<file path="src/rtl/stage_one.sv">
// Instruction-fetch stage: PC register, next-PC select, return-address stack
// and the IF/ID pipeline register feeding decode.
module stage_one #(
    parameter logic [31:0] RESET_PC    = 32'h0000_0000,
    parameter int          STACK_DEPTH = 8
) (
    input  logic        clk,
    input  logic        rst,
    input  logic [2:0]  pcSrc,
    input  logic        PCWrite,
    input  logic        push,
    input  logic        pop,
    input  logic [25:0] out_jump,
    input  logic [31:0] word_sign,
    input  logic [31:0] readData1,
    output logic [31:0] imem_addr,
    input  logic [31:0] imem_rdata,
    output logic [31:0] instruction,
    output logic [31:0] id_pc4,
    output logic        stack_empty,
    output logic        stack_full,
    output logic        stack_err
);

    localparam int AW  = (STACK_DEPTH > 1) ? $clog2(STACK_DEPTH) : 1;
    localparam int SPW = AW + 1;

    logic [31:0]    pc_q, pc_d;
    logic [31:0]    instr_q, instr_d;
    logic [31:0]    id_pc4_q, id_pc4_d;
    logic [SPW-1:0] sp_q, sp_d;
    logic           err_q, err_d;
    logic [31:0]    stack_q [STACK_DEPTH];

    logic           wr_en;
    logic [AW-1:0]  wr_idx;
    logic [SPW-1:0] sp_m1;
    logic [31:0]    pc4, br_target, ret_target;
    logic           redirect;

    assign sp_m1       = sp_q - SPW'(1);
    assign stack_empty = (sp_q == '0);
    assign stack_full  = (sp_q == SPW'(STACK_DEPTH));
    assign stack_err   = err_q;
    assign imem_addr   = pc_q;
    assign instruction = instr_q;
    assign id_pc4      = id_pc4_q;

    assign pc4        = pc_q + 32'd4;
    assign br_target  = id_pc4_q + {word_sign[29:0], 2'b00};
    // Return target always reads the top before any same-cycle stack update.
    assign ret_target = stack_empty ? RESET_PC : stack_q[sp_m1[AW-1:0]];

    always_comb begin
        pc_d     = pc_q;
        instr_d  = instr_q;
        id_pc4_d = id_pc4_q;
        redirect = 1'b0;
        if (PCWrite) begin
            redirect = 1'b1;
            case (pcSrc)
                3'b001:  pc_d = br_target;
                3'b010:  pc_d = {id_pc4_q[31:28], out_jump, 2'b00};
                3'b011:  pc_d = readData1;
                3'b100:  pc_d = ret_target;
                default: begin
                    pc_d     = pc4;
                    redirect = 1'b0;
                end
            endcase
            if (redirect) begin
                instr_d  = 32'd0;
                id_pc4_d = 32'd0;
            end else begin
                instr_d  = imem_rdata;
                id_pc4_d = pc4;
            end
        end
    end

    always_comb begin
        sp_d   = sp_q;
        err_d  = err_q;
        wr_en  = 1'b0;
        wr_idx = sp_q[AW-1:0];
        if (PCWrite) begin
            if (push && pop) begin
                // Replace the top in place; on an empty stack this degrades to a push.
                wr_en = 1'b1;
                if (stack_empty) begin
                    wr_idx = '0;
                    sp_d   = SPW'(1);
                    err_d  = 1'b1;
                end else begin
                    wr_idx = sp_m1[AW-1:0];
                end
            end else if (push) begin
                if (!stack_full) begin
                    wr_en = 1'b1;
                    sp_d  = sp_q + SPW'(1);
                end else begin
                    err_d = 1'b1;
                end
            end else if (pop) begin
                if (!stack_empty) begin
                    sp_d = sp_m1;
                end else begin
                    err_d = 1'b1;
                end
            end
        end
    end

    always_ff @(posedge clk or negedge rst) begin
        if (!rst) begin
            pc_q     <= RESET_PC;
            instr_q  <= 32'd0;
            id_pc4_q <= 32'd0;
            sp_q     <= '0;
            err_q    <= 1'b0;
        end else begin
            pc_q     <= pc_d;
            instr_q  <= instr_d;
            id_pc4_q <= id_pc4_d;
            sp_q     <= sp_d;
            err_q    <= err_d;
        end
    end

    always_ff @(posedge clk) begin
        if (wr_en) begin
            stack_q[wr_idx] <= id_pc4_q;
        end
    end

endmodule
</file>
<file path="config.mk">
export PLATFORM = ihp-sg13g2
export DESIGN_NAME = stage_one
export DESIGN_NICKNAME = d
export VERILOG_FILES = /design/src/rtl/stage_one.sv
export SDC_FILE = /design/constraint.sdc
export NUM_CORES = 1
export LEC_CHECK = 0
export BUFFER_PORTS_ARGS = -buffer_cell sg13g2_buf_2
export CELL_PAD_IN_SITES_DETAIL_PLACEMENT = 1
export CELL_PAD_IN_SITES_GLOBAL_PLACEMENT = 1
export CORE_MARGIN = 24
export CORE_UTILIZATION = 45
export CTS_BUF_LIST = sg13g2_buf_8
export DETAILED_ROUTE_END_ITERATION = 7
export MAX_ROUTING_LAYER = Metal4
export PLACE_DENSITY = 0.88
export SETUP_SLACK_MARGIN = 0.15
export SLEW_MARGIN = 5
export SYNTH_ARGS = -nofsm -noshare
export SYNTH_HDL_FRONTEND = slang
export SYNTH_SLANG_ARGS = --single-unit
</file>
<file path="constraint.sdc">
create_clock -name clk -period 4.32 [get_ports clk]
set_input_delay 0 -clock clk [delete_from_list [all_inputs] [get_ports clk]]
set_output_delay 0 -clock clk [all_outputs]
set_load 0.01 [all_outputs]
</file>
<file path="ihp-sg13g2_excerpts/config.mk">
# Some lines of ihp-sg13g2/config.mk
# The design's config.mk overrides what is set with ?=.
export DONT_USE_CELLS += \
sg13g2_lgcp_1 \
sg13g2_sighold \
sg13g2_slgcp_1 \
sg13g2_dfrbp_2
export IO_PLACER_V ?= Metal2
export IO_PLACER_H ?= Metal3
export CORE_MARGIN ?= 17.5
export PLACE_DENSITY ?= 0.65
export MIN_ROUTING_LAYER    ?= Metal2
export MAX_ROUTING_LAYER    ?= Metal5
</file>
<file path="ihp-sg13g2_excerpts/tech.lef">
# Some lines of ihp-sg13g2/lef/sg13g2_tech.lef
LAYER Metal2
  TYPE ROUTING ;
  DIRECTION VERTICAL ;
  PITCH 0.48 ;
  WIDTH 0.20 ;
END Metal2
LAYER Metal3
  TYPE ROUTING ;
  DIRECTION HORIZONTAL ;
  PITCH 0.42 ;
  WIDTH 0.20 ;
END Metal3
LAYER Metal4
  TYPE ROUTING ;
  DIRECTION VERTICAL ;
  PITCH 0.48 ;
  WIDTH 0.20 ;
END Metal4
LAYER Metal5
  TYPE ROUTING ;
  DIRECTION HORIZONTAL ;
  PITCH 0.42 ;
  WIDTH 0.20 ;
END Metal5
# Some lines of ihp-sg13g2/lef/sg13g2_stdcell.lef
SITE CoreSite
  CLASS CORE ;
  SIZE 0.48 BY 3.78 ;
END CoreSite
</file>
<file path="ihp-sg13g2_excerpts/setRC.tcl">
# Some lines of ihp-sg13g2/setRC.tcl
# Resistance in kohm and capacitance in pF, per um of wire. Final timing uses extracted values instead.
set_layer_rc -layer Metal2 -resistance 2.53519E-03 -capacitance 1.69121E-04
set_layer_rc -layer Metal3 -resistance 1.54329E-03 -capacitance 1.82832E-04
set_layer_rc -layer Metal4 -resistance 6.31424E-04 -capacitance 1.66454E-04
set_layer_rc -layer Metal5 -resistance 6.84051E-04 -capacitance 8.57431E-05
set_wire_rc -signal -resistance 2.07259E-03 -capacitance 1.73072E-04
set_wire_rc -clock -resistance 2.48603E-03 -capacitance 1.44812E-04
</file>
<file path="ihp-sg13g2_excerpts/cells.lib">
/* Parts of the Liberty data used for synthesis and timing (excerpt, values as in the source). It
   holds, for a selection of cell families, the type with the most total area after synthesis (run
   1). Some cells of the worst setup path after layout (run 1) are included. Some of that path's
   arcs have their delay table, with only the index points near the path's slews and loads. The
   other tables are samples, cut to their first index points. Other cells, attributes and tables are
   omitted. */
/* ihp-sg13g2/lib/sg13g2_stdcell_typ_1p20V_25C.lib */
library (sg13g2_stdcell_typ_1p20V_25C) {
  delay_model : table_lookup;
  capacitive_load_unit (1,pf);
  leakage_power_unit : "1pW";
  time_unit : "1ns";
  voltage_unit : "1V";
  nom_temperature : 25;
  nom_voltage : 1.2;
  operating_conditions (sg13g2_stdcell_typ_1p20V_25C) {
    process : 1;
    temperature : 25;
    voltage : 1.2;
  }
  lu_table_template (TIMING_DELAY_7x7ds1) {
    variable_1 : input_net_transition;
    variable_2 : total_output_net_capacitance;
  }
  power_lut_template (passive_POWER_7x1ds1) {
    variable_1 : input_transition_time;
  }
  cell (sg13g2_a21oi_1) {
    area : 9.072;
    pin (Y) {
      direction : "output";
      function : "!((A1*A2)+B1)";
      max_capacitance : 0.3;
      timing () {
        related_pin : "A2";
        timing_sense : negative_unate;
        timing_type : combinational;
        cell_rise (TIMING_DELAY_7x7ds1) {
          index_1 ("0.0186, 0.0966");
          index_2 ("0.001, 0.0234");
          values ( \
            "0.0549455, 0.186451", \
            "0.0831245, 0.219637" \
          );
        }
      }
    }
    pin (A1) {
      direction : "input";
      capacitance : 0.00301392;
    }
    pin (A2) {
      direction : "input";
      capacitance : 0.00304949;
    }
    pin (B1) {
      direction : "input";
      capacitance : 0.00287829;
    }
  }
  cell (sg13g2_buf_1) {
    area : 7.2576;
    pin (X) {
      direction : "output";
      function : "A";
      max_capacitance : 0.3;
      timing () {
        related_pin : "A";
        timing_sense : positive_unate;
        timing_type : combinational;
        cell_rise (TIMING_DELAY_7x7ds1) {
          index_1 ("0.0966, 0.174, 0.3294");
          index_2 ("0.0234, 0.039, 0.0648, 0.108, 0.18");
          values ( \
            "0.149228, 0.192875, 0.26469, 0.385024, 0.585176", \
            "0.170779, 0.214343, 0.286279, 0.406452, 0.606907", \
            "0.202704, 0.246186, 0.317797, 0.437829, 0.63809" \
          );
        }
      }
    }
    pin (A) {
      direction : "input";
      capacitance : 0.00226339;
    }
  }
  cell (sg13g2_dfrbpq_1) {
    area : 48.9888;
    cell_leakage_power : 510.516;
    pin (Q) {
      direction : "output";
      function : "IQ";
      max_capacitance : 0.3;
      timing () {
        related_pin : "CLK";
        timing_sense : non_unate;
        timing_type : rising_edge;
        cell_rise (TIMING_DELAY_7x7ds1) {
          index_1 ("0.0186, 0.0966");
          index_2 ("0.0234, 0.039");
          values ( \
            "0.221556, 0.264872", \
            "0.259702, 0.303134" \
          );
        }
      }
    }
    pin (CLK) {
      direction : "input";
      capacitance : 0.00276968;
      internal_power () {
        rise_power (passive_POWER_7x1ds1) {
          index_1 ("0.0186, 0.0966, 0.174");
          values ( \
            "0.0110468, 0.0106605, 0.0106869" \
          );
        }
      }
    }
    pin (D) {
      direction : "input";
      capacitance : 0.00141962;
    }
    pin (RESET_B) {
      direction : "input";
      capacitance : 0.00508666;
    }
    ff (IQ,IQN) {
      clear : "RESET_B'";
      clocked_on : "CLK";
      next_state : "D";
    }
  }
  cell (sg13g2_mux2_1) {
    area : 18.144;
    cell_leakage_power : 246.339;
    pin (X) {
      direction : "output";
      function : "(!S*A0)+(S*A1)";
      max_capacitance : 0.3;
      timing () {
        related_pin : "A0";
        timing_sense : positive_unate;
        timing_type : combinational;
        cell_fall (TIMING_DELAY_7x7ds1) {
          index_1 ("0.0186, 0.0966");
          index_2 ("0.001, 0.0234");
          values ( \
            "0.0971854, 0.171616", \
            "0.128783, 0.204304" \
          );
        }
      }
    }
    pin (A0) {
      direction : "input";
      capacitance : 0.00278055;
    }
    pin (A1) {
      direction : "input";
      capacitance : 0.00288461;
    }
    pin (S) {
      direction : "input";
      capacitance : 0.00505031;
    }
  }
  cell (sg13g2_o21ai_1) {
    area : 9.072;
    cell_leakage_power : 126.64;
    pin (Y) {
      direction : "output";
      function : "!((A1+A2)*B1)";
      max_capacitance : 0.3;
    }
    pin (A1) {
      direction : "input";
      capacitance : 0.00337155;
    }
    pin (A2) {
      direction : "input";
      capacitance : 0.0033406;
    }
    pin (B1) {
      direction : "input";
      capacitance : 0.00320963;
    }
  }
}
</file>
## Cells and area after synthesis (run 1), for the excerpt's cell types

Instances and area:

| cell type | number | area of all instances (µm²) |
|---|---|---|
| dfrbpq_1 | 357 | 17489.0 |
| mux2_1 | 246 | 4463.4 |
| o21ai_1 | 183 | 1660.2 |
| buf_1 | 162 | 1175.7 |
| a21oi_1 | 59 | 535.2 |
| other types (31) | 852 | 10020.9 |
| all cells | 1859 | 35344.5 |

## Slew, load and delay along the final worst setup path (run 1)

Loads are pin plus wire capacitance. Wire resistance can move a delay away from a plain table lookup.

- Kind: flip-flop to flip-flop
- Launch clock arrival: 0.2990 ns

Arc by arc:

| cell type | timing arc | transitions | input wire delay (ns) | input slew (ns) | load capacitance (pF) | arc delay (ns) | output arrival (ns) |
|---|---|---|---|---|---|---|---|
| dfrbpq_1 | CLK->Q | rise->rise | 0.0000 | 0.0345 | 0.0247 | 0.2328 | 0.5318 |
| buf_1 | A->X | rise->rise | 0.0005 | 0.1063 | 0.0359 | 0.1868 | 0.7191 |
| buf_1 | A->X | rise->rise | 0.0003 | 0.1520 | 0.0676 | 0.2868 | 1.0061 |
| buf_1 | A->X | rise->rise | 0.0023 | 0.2790 | 0.0704 | 0.3227 | 1.3312 |
| buf_1 | A->X | rise->rise | 0.0005 | 0.2903 | 0.0858 | 0.3672 | 1.6988 |
| mux4_1 | S0->X | rise->fall | 0.0008 | 0.3522 | 0.0043 | 0.3127 | 2.0123 |
| mux2_1 | A0->X | fall->fall | 0.0000 | 0.0480 | 0.0219 | 0.1784 | 2.1908 |
| a21oi_1 | A2->Y | fall->rise | 0.0006 | 0.0929 | 0.0102 | 0.1379 | 2.3293 |
| o21ai_1 | B1->Y | rise->fall | 0.0002 | 0.1152 | 0.0164 | 0.1358 | 2.4652 |
| nor2_1 | B->Y | fall->rise | 0.0002 | 0.1280 | 0.0086 | 0.1157 | 2.5811 |
| o21ai_1 | B1->Y | rise->fall | 0.0001 | 0.1021 | 0.0090 | 0.0931 | 2.6743 |
| and4_1 | B->X | fall->fall | 0.0001 | 0.1121 | 0.0032 | 0.1173 | 2.7918 |

- Arrival time: 2.7918 ns
- Required time: 4.5153 ns
- Setup slack: 1.7235 ns

==> impl_metrics.toml, run 1 <==
[die]
die_area_um2 = 108000
die_height_um = 328
n_tap_cell = 0
pin_count = 229
initial_core_util_pct = 45.8
row_count = 73
coreArea_um2 = 77200
dieWidth_um = 328

[layout]
syn2layout_area_growth_pct = 15.1
fill_cells = 5033
layout-drive-gt1-share_pct = 12.3
fin_util_pct = 52.7
layout_commonest_cell = "dfrbpq_1"
regArea_um2 = 17500
n_antenna_cell = 0
final_cell_area_um2 = 40700
nNetsFinal = 2522
layout_common_cells = "357 x dfrbpq_1, 256 x tiehi, 246 x mux2_1, 226 x buf_2, 185 x buf_1"
multi_input_area_um2 = 15400

[timing]
setup_viol = 0
maxSlewHeadroom_pct = 72.9
setup_tns_ns = 0
drv_fanout = 0
rsz0062_at_grt = "no"
timing.hold.ws_ns = 0.0347
maxSlewViolCount = 0
hold_viol = 0
maxClockFrequency_ghz = 0.385
finalCritPeriodShare_pct = 60.1
fin_crit_ns = 2.60
clock_skew_ns = 0.0177
fin_ws_ns = 1.72
tightestPinTransition_ns = 0.679

[power]
p_leak_nw = 2260
ir_drop_v = 0.00487
powerDensity_nw_per_um2 = 283

[critical_path]
arrival_ns = 2.79
cp-start-kind = "flip-flop"
required_ns = 4.52
startpoint = "sp_q[0]"
cp_max_fo = 8
r2r-start = "sp_q[0]"
criticalPathCategory = "flip-flop to flip-flop"
worst_setup_path_end_kind = "flip-flop"

[synthesis]
yosys_register_bits = 357
ys_types = 36
synth_cells = 1859
avgSynthCellArea_um2 = 19.0
netlist.area_leader.share_pct = 49.5
synth_area_um2 = 35300
synth_seq_area_share_pct = 49.5
ys_warn_count = 1
synth.area.top_cells = "dfrbpq_1 49%, mux2_1 13%, mux4_1 6.5%"
yosys.area.top_type = "dfrbpq_1"

[placed_design]
portBuffers = 226
gp_congestion = 0.775
place_ws_ns = 1.83
dp_hpwl_mm = 69.2
post_dp_cell_area_um2 = 38600

[hold_path]
hold_class = "primary input to flip-flop"
hp-start = "readData1[22]"

[grt]
antenna_found_initial = 0
gr-total-overflow = 0
grt_pass1_wl_mm = 138
track_usage_pct = 15.3
grt_pass1_vias = 16800
grt_max_degree = 9

[route]
vias = 16300
routed_wl_mm = 93.5
detail_route.iter0.violations = 1123
metal4_length_mm = 4.44
dr_wl_metal3_mm = 40.4
drcViolationCount = 0
metal2Wirelength_mm = 48.6
via_per_inst = 6.81
first_pass_iters = 5
antenna_left = 0
routedWlPerCell_um = 39.1

[cts]
cts_sinks = 357
clk_path_buf_depth = 3
cts_tree = "built"
clk_pin_slew_ns = 0.04
cts_resized = 0
cts_root_buf = "buf_8"
clk_latency_ns = 0.31
htree_num_levels = 3
cts-buffers-inserted = 54

[job]
maxCapViolations = 0

[run_status]
status = "complete, no violations"
[worst paths after layout]
path	endpoint	slack, ns	depth (start not counted)
hold / removal	imem_addr[22]	0.03	5
max in group asynchronous	sp_q[2]	2.89	6
hold reg to reg	stack_q[3][8]	0.28	2
setup reg to reg	imem_addr[23]	1.72	11
setup / recovery	imem_addr[23]	1.72	11
min in group asynchronous	imem_addr[8]	0.31	2
[layer usage]
metal / vias up / part of all wire [%] / track usage [%]
Metal1: 7659 / - / -
Metal2: 8048 / 52 / 28.3
Metal3: 593 / 43 / 16.7
Metal4: 0 / 4.7 / 0.486
Metal5: - / 0 / -
[final cells by class]
cell class | instances | share of cell area, %
inverters | 81 | 1.08
repair buffers | 456 | 10.1
tie cells | 256 | 4.57
multi-input cells | 1186 | 37.8
flip-flops and latches | 357 | 43.0
clock buffers | 58 | 3.36
[worst max-delay path: stages (launching register included)]
cell and delay (ns):
dfrbpq_1 0.23, buf_1 0.19, buf_1 0.29, buf_1 0.32, buf_1 0.37, mux4_1 0.31
mux2_1 0.18, a21oi_1 0.14, o21ai_1 0.14, nor2_1 0.12, o21ai_1 0.09, and4_1 0.12
[metrics by stage]
stage	power [mW]	cells
finish	11.5	2394
global route	11.9	2394
floorplan	8.62	2114
CTS	11.4	2392
global placement	9.36	2291
detailed placement	9.55	2291
[kinds of logic (layout without fill, tap and decap cells)]
family,Yosys count,after routing,synth area share (%)
compound gates,348,348,9.98
simple gates,452,452,11.2
xor+xnor,80,80,3.29
flops,357,357,49.5
other cells,1,256,0.0205
buf+inv,315,595,6.94
mux,306,306,19.1
[synth_stat cells (all sizes together)]
library cell,n
dfrbpq,357
mux2,246
buf,234
o21ai,183
nand2,153
inv,81
nor2,69
nand3,64
a21oi,60
mux4,60
xnor2,54
a22oi,48
a221oi,40
nor3,31
and2,30
xor2,26
or2,19
a21o,17
nand2b,15
nand4,14
nor2b,11
nor4,11
or3,8
or4,8
and4,7
nand3b,7
and3,5
tiehi,1
[report_power, final]
part	switching (mW)	internal [mW]
Clock	0.867	0.989
Combinational	1.51	1.67
Sequential	0.504	5.95
Total	2.88	8.61
[what timing repair did]
action / CTS / global route
endpoints found under the hold margin: 42 / 2
setup buffers: 0 / 0
hold buffers: 43 / 2
[flip-flops by register name, indices dropped and copies added (netlist names)]
signal,flops
instruction,32
sp_q,4
stack_q,256
stack_err,1
id_pc4,32
imem_addr,32
(Power assumes the default switching activity.)
==> run 2, diff against run 1 <==
PLACE_DENSITY = 0.91   (was 0.88)
clock period = 2.38 ns   (was 4.32 ns; I/O delays follow)
==> impl_metrics.toml, run 2 (same netlist as run 1, synthesis figures left out) <==
[layout]
fin_util_pct = 52.8
n_antenna_cell = 0
layout_common_cells = "357 x dfrbpq_1, 256 x tiehi, 246 x mux2_1, 241 x buf_2, 190 x buf_1"
nNetsFinal = 2539
syn2layout_area_growth_pct = 15.4
largest_register = "stack_q"
largest_reg_flops = 256
layout-drive-gt1-share_pct = 13.0
layout_commonest_cell = "dfrbpq_1"

[cts]
clk_latency_ns = 0.31
htree_num_levels = 3
clk_pin_slew_ns = 0.04
cts-buffers-inserted = 54
cts_root_buf = "buf_8"
clk_path_buf_depth = 3
cts_sinks = 357
cts_tree = "built"

[route]
vias = 17400
detail_route.iter0.violations = 1430
routedWlPerCell_um = 43.2
antenna_left = 0
via_per_inst = 7.22
routed_wl_mm = 104
drcViolationCount = 0
first_pass_iters = 5

[grt]
grt_pass1_vias = 17300
track_usage_pct = 16.9
grt_max_degree = 9
gr-total-overflow = 0
grt_pass1_wl_mm = 150
antenna_found_initial = 0

[die]
n_tap_cell = 0
dieWidth_um = 328
die_height_um = 328
row_count = 73
coreArea_um2 = 77200
pin_count = 229
die_area_um2 = 108000
initial_core_util_pct = 45.8

[critical_path]
cp-start-kind = "flip-flop"
cp_max_fo = 8
arrival_ns = 2.43
critPathMaxStageDelay_ns = 0.38
cp_cell_sequence = "buf_1 -> buf_1 -> mux4_1 -> mux2_1 -> a21oi_1 -> o21ai_1 -> nor2_1 -> o21ai_1 -> and4_1"
slowest_stage = "dfrbpq_1"
criticalPathCategory = "flip-flop to flip-flop"
r2r-start = "sp_q[0]"
required_ns = 2.58
cpLargestDelayFamily = "buffers and inverters"
startpoint = "sp_q[0]"
crit_buf_inv = 2
worst_setup_path_end_kind = "flip-flop"

[placed_design]
gp_congestion = 0.775
dp_hpwl_mm = 72.3
portBuffers = 226

[timing]
fin_crit_ns = 2.23
setup_viol = 0
maxSlewHeadroom_pct = 73.0
rsz0062_at_grt = "yes"
finalCritPeriodShare_pct = 93.8
setup_tns_ns = 0
drv_fanout = 0
hold_viol = 0
clock_skew_ns = 0.0138
tightestPinTransition_ns = 0.678
maxSlewViolCount = 0
maxClockFrequency_ghz = 0.448

[power]
p_leak_nw = 2260
p_int_mw = 15.6
seqPwrFrac_pct = 55.6
powerDensity_nw_per_um2 = 522
ir_drop_v = 0.00902
p_clk_share_pct = 16.1
p_switching_mw = 5.65
power_mw = 21.3
swShare_pct = 26.6
p_comb_share_pct = 28.4

[run_status]
status = "complete, no violations"

[hold_path]
hold_class = "primary input to flip-flop"
hp-start = "readData1[0]"

[job]
maxCapViolations = 0
==> run 2: changes by cell type in the layout (fill, tap and decap cells not counted), moves of 2 or more <==
| cell | delta |
|---|---|
| buf_4 | +2 |
| buf_1 | +5 |
| buf_2 | +15 |
| dlygate4sd3_1 | -6 |
==> run 2: final cells by class <==
| cell class | instances | area, um2 |
|---|---|---|
| Timing Repair Buffer | 473 | 4250 |
| Clock buffer | 57 | 1340 |
| Fill cell | 4958 | 36400 |
| Clock inverter | 2 | 12.7 |
| Tie cell | 256 | 1860 |
| Inverter | 81 | 441 |
| Sequential cell | 357 | 17500 |
| Multi-Input combinational cell | 1186 | 15400 |
==> run 2: path summary, 6_finish.rpt <==
kind	to	slack (ns)	cells after the start
max	imem_addr[23]	0.15	9
min reg2reg	id_pc4[27]	0.29	2
min in group asynchronous	instruction[15]	0.33	2
max in group asynchronous	id_pc4[25]	1.27	5
min	imem_addr[0]	0.03	4
max reg2reg	imem_addr[23]	0.15	9
==> run 2: tightest hold or removal path: stages <==
cell,delay [ns]
buf_2,0.05
a22oi_1,0.06
o21ai_1,0.07
mux2_1,0.10
==> run 2: repair_timing <==
item	4_1_cts	5_1_grt
endpoints found under the setup margin	0	11
resized for setup	0	3
hold buffers	39	0
setup buffers	0	4
endpoints found under the hold margin	39	0
==> run 2: through the flow <==
step | area (um2) | hold WS (ns) | worst slack [ns] | cells
detailed placement | 38800 | 0.174 | 0.193 | 2310
floorplan | 37200 | 0.0970 | 0.555 | 2114
CTS | 40800 | 0.000257 | 0.163 | 2408
global route | 40800 | 0.00569 | 0.125 | 2412
global placement | 38800 | 0.165 | 0.341 | 2310
finish | 40800 | 0.0294 | 0.148 | 2412
==> run 2: metal layers <==
layer	wire [um]	vias up	GRT usage [%]	share of wire, %
Metal4	7020	0	1.26	6.7
Metal2	55200	8870	32.4	53
Metal3	41900	867	17.1	40
Metal1	-	7676	-	-
Metal5	0	-	-	0
==> run 2: power by group through the flow <==
stage / clock, mW / combinational (mW) / sequential, mW
after global routing: 3.59 / 6.39 / 11.9
after detailed placement: 0 / 5.65 / 11.8
after CTS: 3.32 / 5.87 / 11.8
final: 3.42 / 6.04 / 11.8
after global placement: 0 / 5.41 / 11.6
after floorplan: 0 / 4.28 / 11.4
==> run 3, diff against run 2 <==
MAX_ROUTING_LAYER = default   (was Metal4)
==> impl_metrics.toml, run 3 (same netlist as run 1, synthesis figures left out) <==
[run_status]
status = "complete, no violations"

[power]
powerDensity_nw_per_um2 = 522
ir_drop_v = 0.00922
power_mw = 21.3
p_leak_nw = 2260

[layout]
layout-drive-gt1-share_pct = 13.0
regArea_um2 = 17500
fill_cells = 4959
n_antenna_cell = 0
largest_reg_flops = 256
layout_commonest_cell = "dfrbpq_1"
largest_register = "stack_q"
multi_input_area_um2 = 15400
syn2layout_area_growth_pct = 15.4
nNetsFinal = 2539
layout_common_cells = "357 x dfrbpq_1, 256 x tiehi, 246 x mux2_1, 242 x buf_2, 189 x buf_1"

[route]
drcViolationCount = 0
antenna_left = 0
first_pass_iters = 5
routedWlPerCell_um = 43.1
vias = 17400
detail_route.iter0.violations = 1483
via_per_inst = 7.22
routed_wl_mm = 104

[timing]
drv_fanout = 0
maxClockFrequency_ghz = 0.469
setup_viol = 0
tightestPinTransition_ns = 0.666
clock_skew_ns = 0.0166
hold_viol = 0
fin_crit_ns = 2.13
rsz0062_at_grt = "no"
maxSlewViolCount = 0
maxSlewHeadroom_pct = 73.4
finalCritPeriodShare_pct = 89.6
setup_tns_ns = 0

[cts]
htree_num_levels = 3
clk_path_buf_depth = 3
clk_pin_slew_ns = 0.04
cts_sinks = 357
cts_root_buf = "buf_8"
clk_latency_ns = 0.32
cts_tree = "built"
cts-buffers-inserted = 54

[placed_design]
gp_congestion = 0.614
portBuffers = 226
dp_hpwl_mm = 72.3

[critical_path]
arrival_ns = 2.33
r2r-start = "sp_q[0]"
criticalPathCategory = "flip-flop to flip-flop"
cp_max_fo = 8
startpoint = "sp_q[0]"
cp-start-kind = "flip-flop"
worst_setup_path_end_kind = "flip-flop"
required_ns = 2.58

[die]
pin_count = 229
initial_core_util_pct = 45.8
coreArea_um2 = 77200
die_height_um = 328
n_tap_cell = 0
die_area_um2 = 108000
dieWidth_um = 328
row_count = 73

[grt]
antenna_found_initial = 0
track_usage_pct = 12.3
gr-total-overflow = 0
grt_max_degree = 9
grt_pass1_vias = 17200
grt_pass1_wl_mm = 150

[hold_path]
hold_class = "primary input to flip-flop"
hp-start = "word_sign[25]"

[job]
maxCapViolations = 0
-- run 3: area by class of cell --
| class | instances | area share, % |
|---|---|---|
| Sequential cell | 357 | 42.9 |
| Multi-Input combinational cell | 1186 | 37.7 |
| Timing Repair Buffer | 473 | 10.4 |
| Tie cell | 256 | 4.55 |
| Clock buffer | 57 | 3.30 |
| Inverter | 81 | 1.08 |
| Clock inverter | 2 | 0.0311 |
-- run 3: report_power, final --
part / switching, mW / internal (mW) / total (mW)
Clock: 1.64 / 1.77 / 3.41
Sequential: 1.03 / 10.8 / 11.8
Combinational: 2.97 / 3.07 / 6.04
Total: 5.65 / 15.6 / 21.3
-- run 3: worst paths after layout --
path                       slack, ns  cells past startpoint              end
max in group asynchronous       1.26                      5       id_pc4[24]
min in group asynchronous       0.34                      2  instruction[15]
hold reg to reg                 0.29                      2       id_pc4[27]
hold / removal                  0.02                      4    imem_addr[28]
setup / recovery                0.25                      9    imem_addr[23]
setup reg to reg                0.25                      9    imem_addr[23]
-- run 3: timing repair --
| action | 4_1_cts | 5_1_grt |
|---|---|---|
| endpoints found under the setup margin | 0 | 11 |
| hold endpoints to repair | 39 | 0 |
| setup buffers | 0 | 4 |
| gates resized for setup | 0 | 4 |
| hold buffers | 39 | 0 |
-- run 3: metrics by stage --
stage	util, %	instance area [um2]	instances	setup slack, ns	hold slack (ns)
detailed placement	50.2	38800	2310	0.193	0.174
floorplan	-	37200	2114	0.555	0.0970
global route	52.8	40800	2412	0.158	0.00562
finish	52.8	40800	2412	0.248	0.0228
CTS	52.8	40800	2408	0.163	0.000257
global placement	50.2	38800	2310	0.341	0.165
-- run 3: routing by layer --
layer   wire length (um)  GRT usage (%)  up-vias
Metal1                 -              -     7692
Metal2             54600           32.5     8805
Metal4              7560           1.17       14
Metal3             41700           17.1      910
Metal5               101              0        -
-- run 3: worst max-delay path, stage by stage (launching register included) --
cell and delay, ns:
dfrbpq_1 0.37, buf_2 0.25, buf_1 0.28, mux4_1 0.31, mux2_1 0.19, a21oi_1 0.12
o21ai_1 0.12, nor2_1 0.11, o21ai_1 0.12, and4_1 0.14
